$ cat src/rtl/bin2bcd_digit_streamer_if.sv
// Handshake bundle between the binary-to-BCD digit streamer and its
// neighbours: the request side (Start/Bin_in/Busy/Overflow) and the
// per-digit stream side (Digit_out/Digit_valid/Digit_ready/Digit_idx/Last).
// The slave modport is the streamer itself; the master modport is whatever
// issues requests and consumes digits.
interface bin2bcd_digit_streamer_if #(
    parameter int BIN_W  = 27,
    parameter int DIGITS = 8
);
    localparam int IDX_W = (DIGITS > 1) ? $clog2(DIGITS) : 1;

    logic             Start;
    logic [BIN_W-1:0] Bin_in;
    logic             Busy;
    logic [3:0]       Digit_out;
    logic             Digit_valid;
    logic             Digit_ready;
    logic [IDX_W-1:0] Digit_idx;
    logic             Last;
    logic             Overflow;

    modport master (
        output Start, Bin_in, Digit_ready,
        input  Busy, Digit_out, Digit_valid, Digit_idx, Last, Overflow
    );

    modport slave (
        input  Start, Bin_in, Digit_ready,
        output Busy, Digit_out, Digit_valid, Digit_idx, Last, Overflow
    );
endinterface

$ cat src/rtl/bin2bcd_digit_streamer.sv
// Binary-to-BCD digit streamer for the frequency meter display path.
// A captured binary value is converted with a sequential shift-add-3
// (double-dabble) engine, one bit per cycle, then the BCD digits are
// streamed most-significant first over a valid/ready handshake.
// Values above 10^DIGITS-1 raise Overflow and stream as all nines, so the
// downstream ASCII converter only ever sees decimal codes.
//
// Optional build macro: BCD_LZ_SUPPRESS_EN
//   defined   - the stream starts at the highest non-zero digit (value 0
//               emits a single 0 at index 0); overflow still emits all nines.
//   undefined - all DIGITS digits are emitted, leading zeros included.
module bin2bcd_digit_streamer #(
    parameter int BIN_W  = 27,
    parameter int DIGITS = 8
) (
    input logic                     CLK,
    input logic                     RST_N,
    bin2bcd_digit_streamer_if.slave bus
);

    localparam int IDX_W = (DIGITS > 1) ? $clog2(DIGITS) : 1;
    localparam int BCD_W = 4 * DIGITS;
    localparam int SR_W  = BCD_W + BIN_W;
    localparam int CNT_W = $clog2(BIN_W + 1);

    localparam logic [CNT_W-1:0] LAST_STEP = CNT_W'(BIN_W - 1);
    localparam logic [IDX_W-1:0] TOP_IDX   = IDX_W'(DIGITS - 1);

    // Largest value representable in DIGITS decimal digits.
    function automatic logic [63:0] max_value(input int n);
        logic [63:0] p;
        p = 64'd1;
        for (int i = 0; i < n; i++) begin
            p = p * 64'd10;
        end
        return p - 64'd1;
    endfunction

    localparam logic [63:0] MAX_VAL = max_value(DIGITS);

    // Pick one BCD nibble out of the packed digit field.
    function automatic logic [3:0] digit_at(input logic [BCD_W-1:0] bcd,
                                            input logic [IDX_W-1:0] idx);
        return bcd[4*int'(idx) +: 4];
    endfunction

    typedef enum logic [1:0] {
        IDLE,
        SHIFT,
        SEND
    } state_t;

    state_t           state;
    logic [SR_W-1:0]  sreg;        // {BCD digits, binary bits being shifted out}
    logic [SR_W-1:0]  sreg_step;
    logic [CNT_W-1:0] step_cnt;
    logic [BCD_W-1:0] bcd_send;
    logic [IDX_W-1:0] first_idx;
    logic [IDX_W-1:0] next_idx;

    logic             busy_q;
    logic             valid_q;
    logic [3:0]       digit_q;
    logic [IDX_W-1:0] idx_q;
    logic             last_q;
    logic             ovf_q;

    // One double-dabble step: add 3 to every BCD nibble >= 5, then shift left.
    always_comb begin
        // NOTE: full default before the conditional updates, so no path leaves
        // sreg_step unassigned and no latch is inferred.
        sreg_step = sreg;
        for (int i = 0; i < DIGITS; i++) begin
            if (sreg[BIN_W + 4*i +: 4] >= 4'd5) begin
                sreg_step[BIN_W + 4*i +: 4] = sreg[BIN_W + 4*i +: 4] + 4'd3;
            end
        end
        sreg_step = sreg_step << 1;
    end

    // Digits to stream: the converted value, or all nines on overflow.
    always_comb begin
        bcd_send = ovf_q ? {DIGITS{4'd9}} : sreg[SR_W-1:BIN_W];
    end

`ifdef BCD_LZ_SUPPRESS_EN
    // Start at the highest non-zero digit; an all-zero value starts at 0.
    always_comb begin
        first_idx = '0;
        for (int i = 1; i < DIGITS; i++) begin
            if (bcd_send[4*i +: 4] != 4'd0) begin
                first_idx = IDX_W'(i);
            end
        end
    end
`else
    // Every digit is sent, so the stream always starts at the top digit.
    assign first_idx = TOP_IDX;
`endif

    assign next_idx = idx_q - IDX_W'(1);

    // Control FSM: capture, BIN_W shift-add-3 steps, then the digit stream.
    // SEND spends its first cycle loading the first digit, so the first
    // valid digit appears BIN_W+1 edges after the accepted Start.
    always_ff @(posedge CLK or negedge RST_N) begin
        if (!RST_N) begin
            // NOTE: the shift register is an ordinary datapath register, not a
            // memory array, so it is cleared with the rest of the state.
            state    <= IDLE;
            sreg     <= '0;
            step_cnt <= '0;
            busy_q   <= 1'b0;
            valid_q  <= 1'b0;
            digit_q  <= 4'd0;
            idx_q    <= '0;
            last_q   <= 1'b0;
            ovf_q    <= 1'b0;
        end else begin
            // NOTE: non-blocking assignments throughout, so every register
            // samples the pre-edge value of every other register.
            case (state)
                IDLE: begin
                    if (bus.Start) begin
                        sreg     <= {{BCD_W{1'b0}}, bus.Bin_in};
                        ovf_q    <= (64'(bus.Bin_in) > MAX_VAL);
                        step_cnt <= '0;
                        busy_q   <= 1'b1;
                        state    <= SHIFT;
                    end
                end

                SHIFT: begin
                    sreg     <= sreg_step;
                    step_cnt <= step_cnt + CNT_W'(1);
                    if (step_cnt == LAST_STEP) begin
                        state <= SEND;
                    end
                end

                SEND: begin
                    if (!valid_q) begin
                        // Entry cycle: commit saturation and present the first digit.
                        sreg[SR_W-1:BIN_W] <= bcd_send;
                        idx_q              <= first_idx;
                        digit_q            <= digit_at(bcd_send, first_idx);
                        last_q             <= (first_idx == '0);
                        valid_q            <= 1'b1;
                    end else if (bus.Digit_ready) begin
                        if (last_q) begin
                            valid_q <= 1'b0;
                            busy_q  <= 1'b0;
                            state   <= IDLE;
                        end else begin
                            idx_q   <= next_idx;
                            digit_q <= digit_at(bcd_send, next_idx);
                            last_q  <= (next_idx == '0);
                        end
                    end
                end

                default: begin
                    state <= IDLE;
                end
            endcase
        end
    end

    assign bus.Busy        = busy_q;
    assign bus.Digit_out   = digit_q;
    assign bus.Digit_valid = valid_q;
    assign bus.Digit_idx   = idx_q;
    assign bus.Last        = last_q;
    assign bus.Overflow    = ovf_q;

endmodule

$ cat src/flat_wrapper.sv
// flat-port wrapper written by rule: the top's interface ports become plain ports
module bin2bcd_digit_streamer_flat 
#(
    parameter int BIN_W  = 27,
    parameter int DIGITS = 8
)
  (CLK, RST_N, bus_Start, bus_Bin_in, bus_Digit_ready, bus_Busy, bus_Digit_out, bus_Digit_valid, bus_Digit_idx, bus_Last, bus_Overflow);
  bin2bcd_digit_streamer_if #(.BIN_W(BIN_W), .DIGITS(DIGITS)) bus_i ();
  input logic CLK;
  input logic RST_N;
  input wire logic [$bits(bus_i.Start)-1:0] bus_Start;
  input wire logic [$bits(bus_i.Bin_in)-1:0] bus_Bin_in;
  input wire logic [$bits(bus_i.Digit_ready)-1:0] bus_Digit_ready;
  output wire logic [$bits(bus_i.Busy)-1:0] bus_Busy;
  output wire logic [$bits(bus_i.Digit_out)-1:0] bus_Digit_out;
  output wire logic [$bits(bus_i.Digit_valid)-1:0] bus_Digit_valid;
  output wire logic [$bits(bus_i.Digit_idx)-1:0] bus_Digit_idx;
  output wire logic [$bits(bus_i.Last)-1:0] bus_Last;
  output wire logic [$bits(bus_i.Overflow)-1:0] bus_Overflow;
  assign bus_i.Start = bus_Start;
  assign bus_i.Bin_in = bus_Bin_in;
  assign bus_i.Digit_ready = bus_Digit_ready;
  assign bus_Busy = bus_i.Busy;
  assign bus_Digit_out = bus_i.Digit_out;
  assign bus_Digit_valid = bus_i.Digit_valid;
  assign bus_Digit_idx = bus_i.Digit_idx;
  assign bus_Last = bus_i.Last;
  assign bus_Overflow = bus_i.Overflow;
  bin2bcd_digit_streamer #(.BIN_W(BIN_W), .DIGITS(DIGITS)) u_core (.CLK(CLK), .RST_N(RST_N), .bus(bus_i));
endmodule
$ cat config.mk
export PLATFORM = asap7
export DESIGN_NAME = bin2bcd_digit_streamer_flat
export DESIGN_NICKNAME = d
export VERILOG_FILES = /design/src/rtl/bin2bcd_digit_streamer_if.sv /design/src/rtl/bin2bcd_digit_streamer.sv /design/src/flat_wrapper.sv
export SDC_FILE = /design/constraint.sdc
export NUM_CORES = 1
export LEC_CHECK = 0
export ABC_AREA = 1
export BUFFER_PORTS_ARGS = -buffer_cell BUFx4_ASAP7_75t_R
export CAP_MARGIN = 30
export CORE_MARGIN = 1
export CORE_UTILIZATION = 62
export CORNER = WC
export DETAILED_ROUTE_END_ITERATION = 12
export HOLD_SLACK_MARGIN = 15.0
export PLACE_DENSITY = 0.93
export SYNTH_ARGS = -nofsm -noshare
export SYNTH_HDL_FRONTEND = slang
export SYNTH_SLANG_ARGS = --single-unit
$ cat constraint.sdc
# times in ps, capacitances in fF
create_clock -name CLK -period 510 [get_ports CLK]
set_input_delay 102 -clock CLK [delete_from_list [all_inputs] [get_ports CLK]]
set_output_delay 102 -clock CLK [all_outputs]
set_load 2 [all_outputs]
==> impl_metrics.toml, run 1 <==
[setup_path]
cp-end-kind = "flip-flop"
critPathBufInv = 3
crit_arrival_ps = 562
required_ps = 568
worstSetupStartpointType = "flip-flop"
max_stage_delay_ps = 141
critPathSlowestCell = "DFFASRHQNx1"
worst-r2r-cell-count = 7
critPathMostFrequentCell = "INVx2"
path_max_fanout = 44
cp.depth = 7
crit_family = "flip-flops"
critical_path_class = "reg -> reg"
crit_chain = "INVx2, OA21x2, INVx2, NAND2x2, BUFx6f, NOR2x1, AOI22x1"

[die]
core.rowCount = 42
initial_core_util_pct = 63.2
die_w_um = 13.5
die_area_um2 = 182
core_area_um2 = 130
ios = 42
die_y_um = 13.5

[sta]
fin_tns_setup_ps = 0
rsz0062_at_grt = "no"
fin_ws_ps = 5.70
maxSlewHeadroom_pct = 23.6
finalSetupViolCount = 0
hold_viol_final = 0
skew_ps = 6.56
fmaxAchievable_ghz = 1.98
min_period_ps = 504
tightest_slew_ps = 244
maxSlewViolCount = 0
period_share_pct = 98.9

[cells_and_area]
final_area_um2 = 91.6
area_delta_synth_final_pct = 11.6
instances_no_fill = 839
fin_nets = 781
diodes = 0
drive_gt1_share_pct = 23.7

[hold_path]
hp-class = "in -> async"

[detailed_routing]
via_per_inst = 7.26
drt_iter0_drc = 149
dr.pass1.iters = 4
wl_m2_um = 494
wl_m4_um = 213
routed_wl_um = 1610
wl_m3_um = 864
wl_per_cell_um = 1.92
highest_layer = "M5"
remaining_drc_errors = 0
vias = 6091
ant_nets = 0

[cts]
cts_setup_buffers = 0
clk_latency_ps = 95
path_clk_slew_ps = 39
cts_root_buf = "BUFx4"
clkSinkCount = 77
numCtsBuffers = 9
cts_tree = "done"
cts_resized = 0
ctsHoldBuffers = 0
clock_path_buffers = 2
cts_max_level = 3

[run]
cap_violations = 0

[synthesis]
synthDistinctLibCells = 32
avgSynthCellArea_um2 = 0.126
yosys_warnings = 1
syn_inst = 653
syn-cell-area_um2 = 82.1
synth-seq-cells = 77
ys_seq_area_share_pct = 35.6

[placed_design]
hpwl_um = 1180
dpl.cell_count = 823
io_buffers = 41
place_congestion = 0.569
placed_area_um2 = 89.6
dp_slack_ps = 42.6

[global_route]
grt_pass1_wl_um = 2660
grt_remaining_overflow = 0
grt_pass1_vias = 5705
grt_use_total_pct = 11.3
grt_max_degree = 53

[power_and_ir_drop]
report.power.total_uw = 864
seqPwrFrac_pct = 34.0
total_leakage_power_uw = 0.987
powerDensity_nw_per_um2 = 9430
p_sw_uw = 364
p_sw_share_pct = 42.1
combPwrFrac_pct = 54.0
ir_drop_uv = 2990
power_frac_clock_pct = 12.0
p_int_uw = 499

[outcome]
outcome = "complete, no violations"
==> through the flow <==
| step | utilization (%) | hold WS, ps |
|---|---|---|
| floorplan | - | 73.8 |
| finish | 70.6 | 42.2 |
| global placement | 69.0 | 82.7 |
| CTS | 70.6 | 44.0 |
| detailed placement | 69.0 | 82.8 |
| global route | 70.6 | 41.6 |
==> worst reg2reg max path, delay by kind of cell, from the launching register on <==
kind / cells / stage delay [ps]
flip-flops: 1 / 141
buffers and inverters: 3 / 141
AND/OR/NAND/NOR: 2 / 118
AO/OA/AOI/OAI: 2 / 68
==> cell usage after synthesis <==
| cell | count | share of area [%] |
|---|---|---|
| NAND2x2 | 1 | 0.18 |
| AO22x1 | 3 | 0.48 |
| AOI21x1 | 59 | 8.4 |
| TIEHIx1 | 1 | 0.053 |
| OA22x2 | 3 | 0.53 |
| AND2x2 | 64 | 6.8 |
| NOR2x1 | 69 | 7.4 |
| INVx2 | 4 | 0.28 |
| OR4x1 | 2 | 0.25 |
| AO32x1 | 2 | 0.28 |
| NOR2x2 | 1 | 0.18 |
| AND5x1 | 1 | 0.14 |
| AND3x1 | 38 | 4.0 |
| BUFx6f | 4 | 0.71 |
| XOR2x2 | 3 | 0.59 |
| BUFx3 | 7 | 0.75 |
| INVx1 | 60 | 3.2 |
| OR3x1 | 20 | 2.1 |
| AO31x2 | 1 | 0.28 |
| OAI21x1 | 38 | 5.4 |
| AO21x1 | 61 | 6.5 |
| OAI22x1 | 1 | 0.18 |
| OA21x2 | 21 | 2.6 |
| AOI211x1 | 2 | 0.43 |
| DFFASRHQNx1 | 77 | 36 |
| NAND2x1 | 49 | 5.2 |
| BUFx2 | 31 | 2.8 |
| INVx3 | 2 | 0.18 |
| OA211x2 | 9 | 1.3 |
| AOI22x1 | 17 | 3.0 |
| INVx4 | 1 | 0.11 |
| BUFx4f | 1 | 0.14 |
==> kinds of logic after synthesis <==
| group | synth area share, % |
|---|---|
| simple gates | 26.3 |
| compound gates | 29.4 |
| buf+inv | 8.12 |
| flops | 35.6 |
| xor+xnor | 0.586 |
| other cells | 0.0533 |
==> worst paths after layout <==
check                                          end               start  slack, ps
setup / recovery                   u_core.sreg[48]     u_core.state[1]          6
hold / removal             u_core.bus.Digit_idx[1]               RST_N         42
max in group asynchronous          u_core.sreg[37]               RST_N        331
hold reg to reg                 u_core.step_cnt[4]  u_core.step_cnt[4]         83
setup reg to reg                   u_core.sreg[48]     u_core.state[1]          6
min in group CLK                    u_core.sreg[0]       bus_Bin_in[0]         47
==> metal layers <==
metal,track usage [%],up-vias
M7,0,-
M6,0,0
M5,3.02,0
M4,2.78,41
M3,24.8,489
M2,24.3,3271
M1,-,2290
==> flip-flops by register name, indices dropped and copies added (netlist names) <==
name                    flops
u_core.sreg                59
u_core.step_cnt             5
u_core.bus.Digit_out        4
u_core.bus.Digit_idx        3
u_core.state                2
u_core.bus.Busy             1
u_core.bus.Digit_valid      1
u_core.bus.Last             1
u_core.bus.Overflow         1
==> final cells by class <==
type                    instances  area, µm²
clock buffers                  13       1.71
clock inverters                 3      0.277
fillers                       615       38.2
inverters                      67       3.09
multi-input cells             465       46.2
flip-flops and latches         77       29.2
well taps                      84       2.45
tie cells                      77       3.37
repair buffers                 53       5.34
==> placed cells by master, fill, tap and decap left out <==
cell type    instances
AND2x2              64
AND3x1              38
AND5x1               1
AO21x1              61
AO22x1               3
AO31x2               1
AO32x1               2
AOI211x1             2
AOI21x1             59
AOI22x1             17
BUFx10               3
BUFx2                7
BUFx3                1
BUFx4               50
BUFx5                1
BUFx6f               3
BUFx8                1
DFFASRHQNx1         77
INVx1               60
INVx2                4
INVx3                3
INVx4                2
INVx6                1
NAND2x1             49
NAND2x2              1
NOR2x1              69
NOR2x2               1
OA211x2              9
OA21x2              21
OA22x2               3
OAI21x1             38
OAI22x1              1
OR3x1               20
OR4x1                2
TIEHIx1             77
XOR2x2               3
==> power groups by stage <==
stage / Clock, µW / Sequential, µW / Combinational [µW]
2_1_floorplan: 0 / 272 / 442
3_3_place_gp: 0 / 294 / 452
3_5_place_dp: 0 / 297 / 464
4_1_cts: 103 / 293 / 465
5_1_grt: 108 / 299 / 491
6_report: 104 / 294 / 467
No activity file was read; power rests on OpenSTA's default activity.
==> run 2, diff against run 1 <==
--- a/config.mk
+++ b/config.mk
@@ -9,11 +9,11 @@
 export BUFFER_PORTS_ARGS = -buffer_cell BUFx4_ASAP7_75t_R
 export CAP_MARGIN = 30
 export CORE_MARGIN = 1
-export CORE_UTILIZATION = 62
+export CORE_UTILIZATION = 66
 export CORNER = WC
 export DETAILED_ROUTE_END_ITERATION = 12
 export HOLD_SLACK_MARGIN = 15.0
-export PLACE_DENSITY = 0.93
+export PLACE_DENSITY = 0.95
 export SYNTH_ARGS = -nofsm -noshare
 export SYNTH_HDL_FRONTEND = slang
 export SYNTH_SLANG_ARGS = --single-unit
==> constraint.sdc (replaced) <==
# times in ps, capacitances in fF
create_clock -name CLK -period 630 [get_ports CLK]
set_input_delay 126 -clock CLK [delete_from_list [all_inputs] [get_ports CLK]]
set_output_delay 126 -clock CLK [all_outputs]
set_load 2 [all_outputs]
==> impl_metrics.toml, run 2 (synthesis results as in run 1) <==
[outcome]
outcome = "complete, no violations"

[detailed_routing]
wl_m2_um = 529
remaining_drc_errors = 0
via_per_inst = 7.21
ant_nets = 0
dr.pass1.iters = 4
wl_m4_um = 158
wl_per_cell_um = 1.89
routed_wl_um = 1570
wl_m3_um = 856
drt_iter0_drc = 139
vias = 6016

[cts]
numCtsBuffers = 9
clk_latency_ps = 94
cts_root_buf = "BUFx4"
cts_max_level = 3
cts_setup_buffers = 0
path_clk_slew_ps = 34
cts_resized = 0
ctsHoldBuffers = 0
clock_path_buffers = 2
clkSinkCount = 77
cts_tree = "done"

[die]
die_y_um = 13.2
die_w_um = 13.2
die_area_um2 = 173
initial_core_util_pct = 66.7
core.rowCount = 41
core_area_um2 = 123
ios = 42

[cells_and_area]
multi_input_area_um2 = 46.2
diodes = 0
final_area_um2 = 91.2
fin_nets = 781
final_cell_mix = "DFFASRHQNx1, TIEHIx1, NOR2x1"
top_register = "u_core.sreg"
fillers = 595
area_delta_synth_final_pct = 11.1
largest_register_ffs = 59
seqCellArea_um2 = 29.2
drive_gt1_share_pct = 23.4

[run]
cap_violations = 0

[global_route]
grt_pass1_wl_um = 2670
grt_max_degree = 69
grt_remaining_overflow = 0
grt_use_total_pct = 11.5
grt_pass1_vias = 5734

[sta]
period_share_pct = 83.7
fmaxAchievable_ghz = 1.90
maxSlewViolCount = 0
finalSetupViolCount = 0
fin_tns_setup_ps = 0
rsz0062_at_grt = "no"
hold_viol_final = 0
min_period_ps = 527
maxSlewHeadroom_pct = 20.4
tightest_slew_ps = 255
skew_ps = 6.53

[setup_path]
crit_arrival_ps = 586
required_ps = 689
crit_chain = "INVx4, OA21x2, INVx2, NAND2x2, BUFx3, AOI21x1, AOI22x1"
critPathSlowestCell = "DFFASRHQNx1"
cp-end-kind = "flip-flop"
path_max_fanout = 21
critical_path_class = "reg -> reg"
worstSetupStartpointType = "flip-flop"
max_stage_delay_ps = 153

[power_and_ir_drop]
ir_drop_uv = 4990
powerDensity_nw_per_um2 = 7600
total_leakage_power_uw = 0.980
seqPwrFrac_pct = 34.3
p_sw_uw = 290
p_sw_share_pct = 41.8
combPwrFrac_pct = 54.7
power_frac_clock_pct = 11.0
p_int_uw = 403

[hold_path]
hp-class = "in -> reg"

[placed_design]
io_buffers = 41
place_congestion = 0.543
hpwl_um = 1170
placed_area_um2 = 89.5
-- run 2: cell types whose count changed in the layout (fill, tap and decap cells not counted), sizes merged --
cell / previous run / this run
INV: 70 / 67
-- run 2: worst max-delay path, delay by kind of cell (launching register included) --
kind	cells	cell delay [ps]
simple gates	1	75
compound gates	3	99
buf+inv	3	161
flops	1	153
-- run 2: path summary, 6_finish.rpt --
kind	start	depth (start not counted)	slack (ps)	to
max in group asynchronous	RST_N	2	406	u_core.sreg[40]
setup reg to reg	u_core.bus.Digit_valid	7	103	u_core.sreg[58]
hold reg to reg	u_core.step_cnt[4]	1	84	u_core.step_cnt[4]
min in group asynchronous	RST_N	1	82	u_core.sreg[55]
setup / recovery	u_core.bus.Digit_valid	7	103	u_core.sreg[58]
hold / removal	bus_Bin_in[0]	2	77	u_core.sreg[0]
-- run 2: routing by layer --
layer / global-route usage, % / up-vias / part of all wire, %
M7: 0 / - / 0
M5: 2.92 / 3 / 1.7
M4: 2.79 / 23 / 10
M6: 0 / 0 / 0.19
M1: - / 2287 / -
M3: 25.1 / 413 / 54
M2: 25.2 / 3290 / 34
-- run 2: power groups by stage --
stage | combinational [µW] | sequential, µW | clock [µW]
after floorplan | 358 | 221 | 0
after global placement | 366 | 238 | 0
after detailed placement | 377 | 240 | 0
after CTS | 377 | 238 | 76.9
after global routing | 397 | 242 | 80.8
final | 379 | 238 | 76.3
-- run 2: through the flow --
| step | total power (µW) | instances | worst slack (ps) | hold WS (ps) | utilization, % |
|---|---|---|---|---|---|
| after floorplan | 579 | 729 | 242 | 79.0 | - |
| after global placement | 603 | 821 | 128 | 82.7 | 72.7 |
| after detailed placement | 617 | 821 | 115 | 83.2 | 72.7 |
| after CTS | 692 | 834 | 110 | 73.6 | 74.1 |
| after global routing | 720 | 834 | 85.8 | 69.4 | 74.1 |
| final | 693 | 834 | 103 | 76.6 | 74.1 |
-- run 2: final cells by class --
cell class                 instances  area share [%]
multi-input combinational        465            50.7
sequential                        77            32.0
timing repair buffer              53            5.76
tie                               77            3.69
inverter                          67            3.39
tap                               82            2.62
clock buffer                      13            1.87
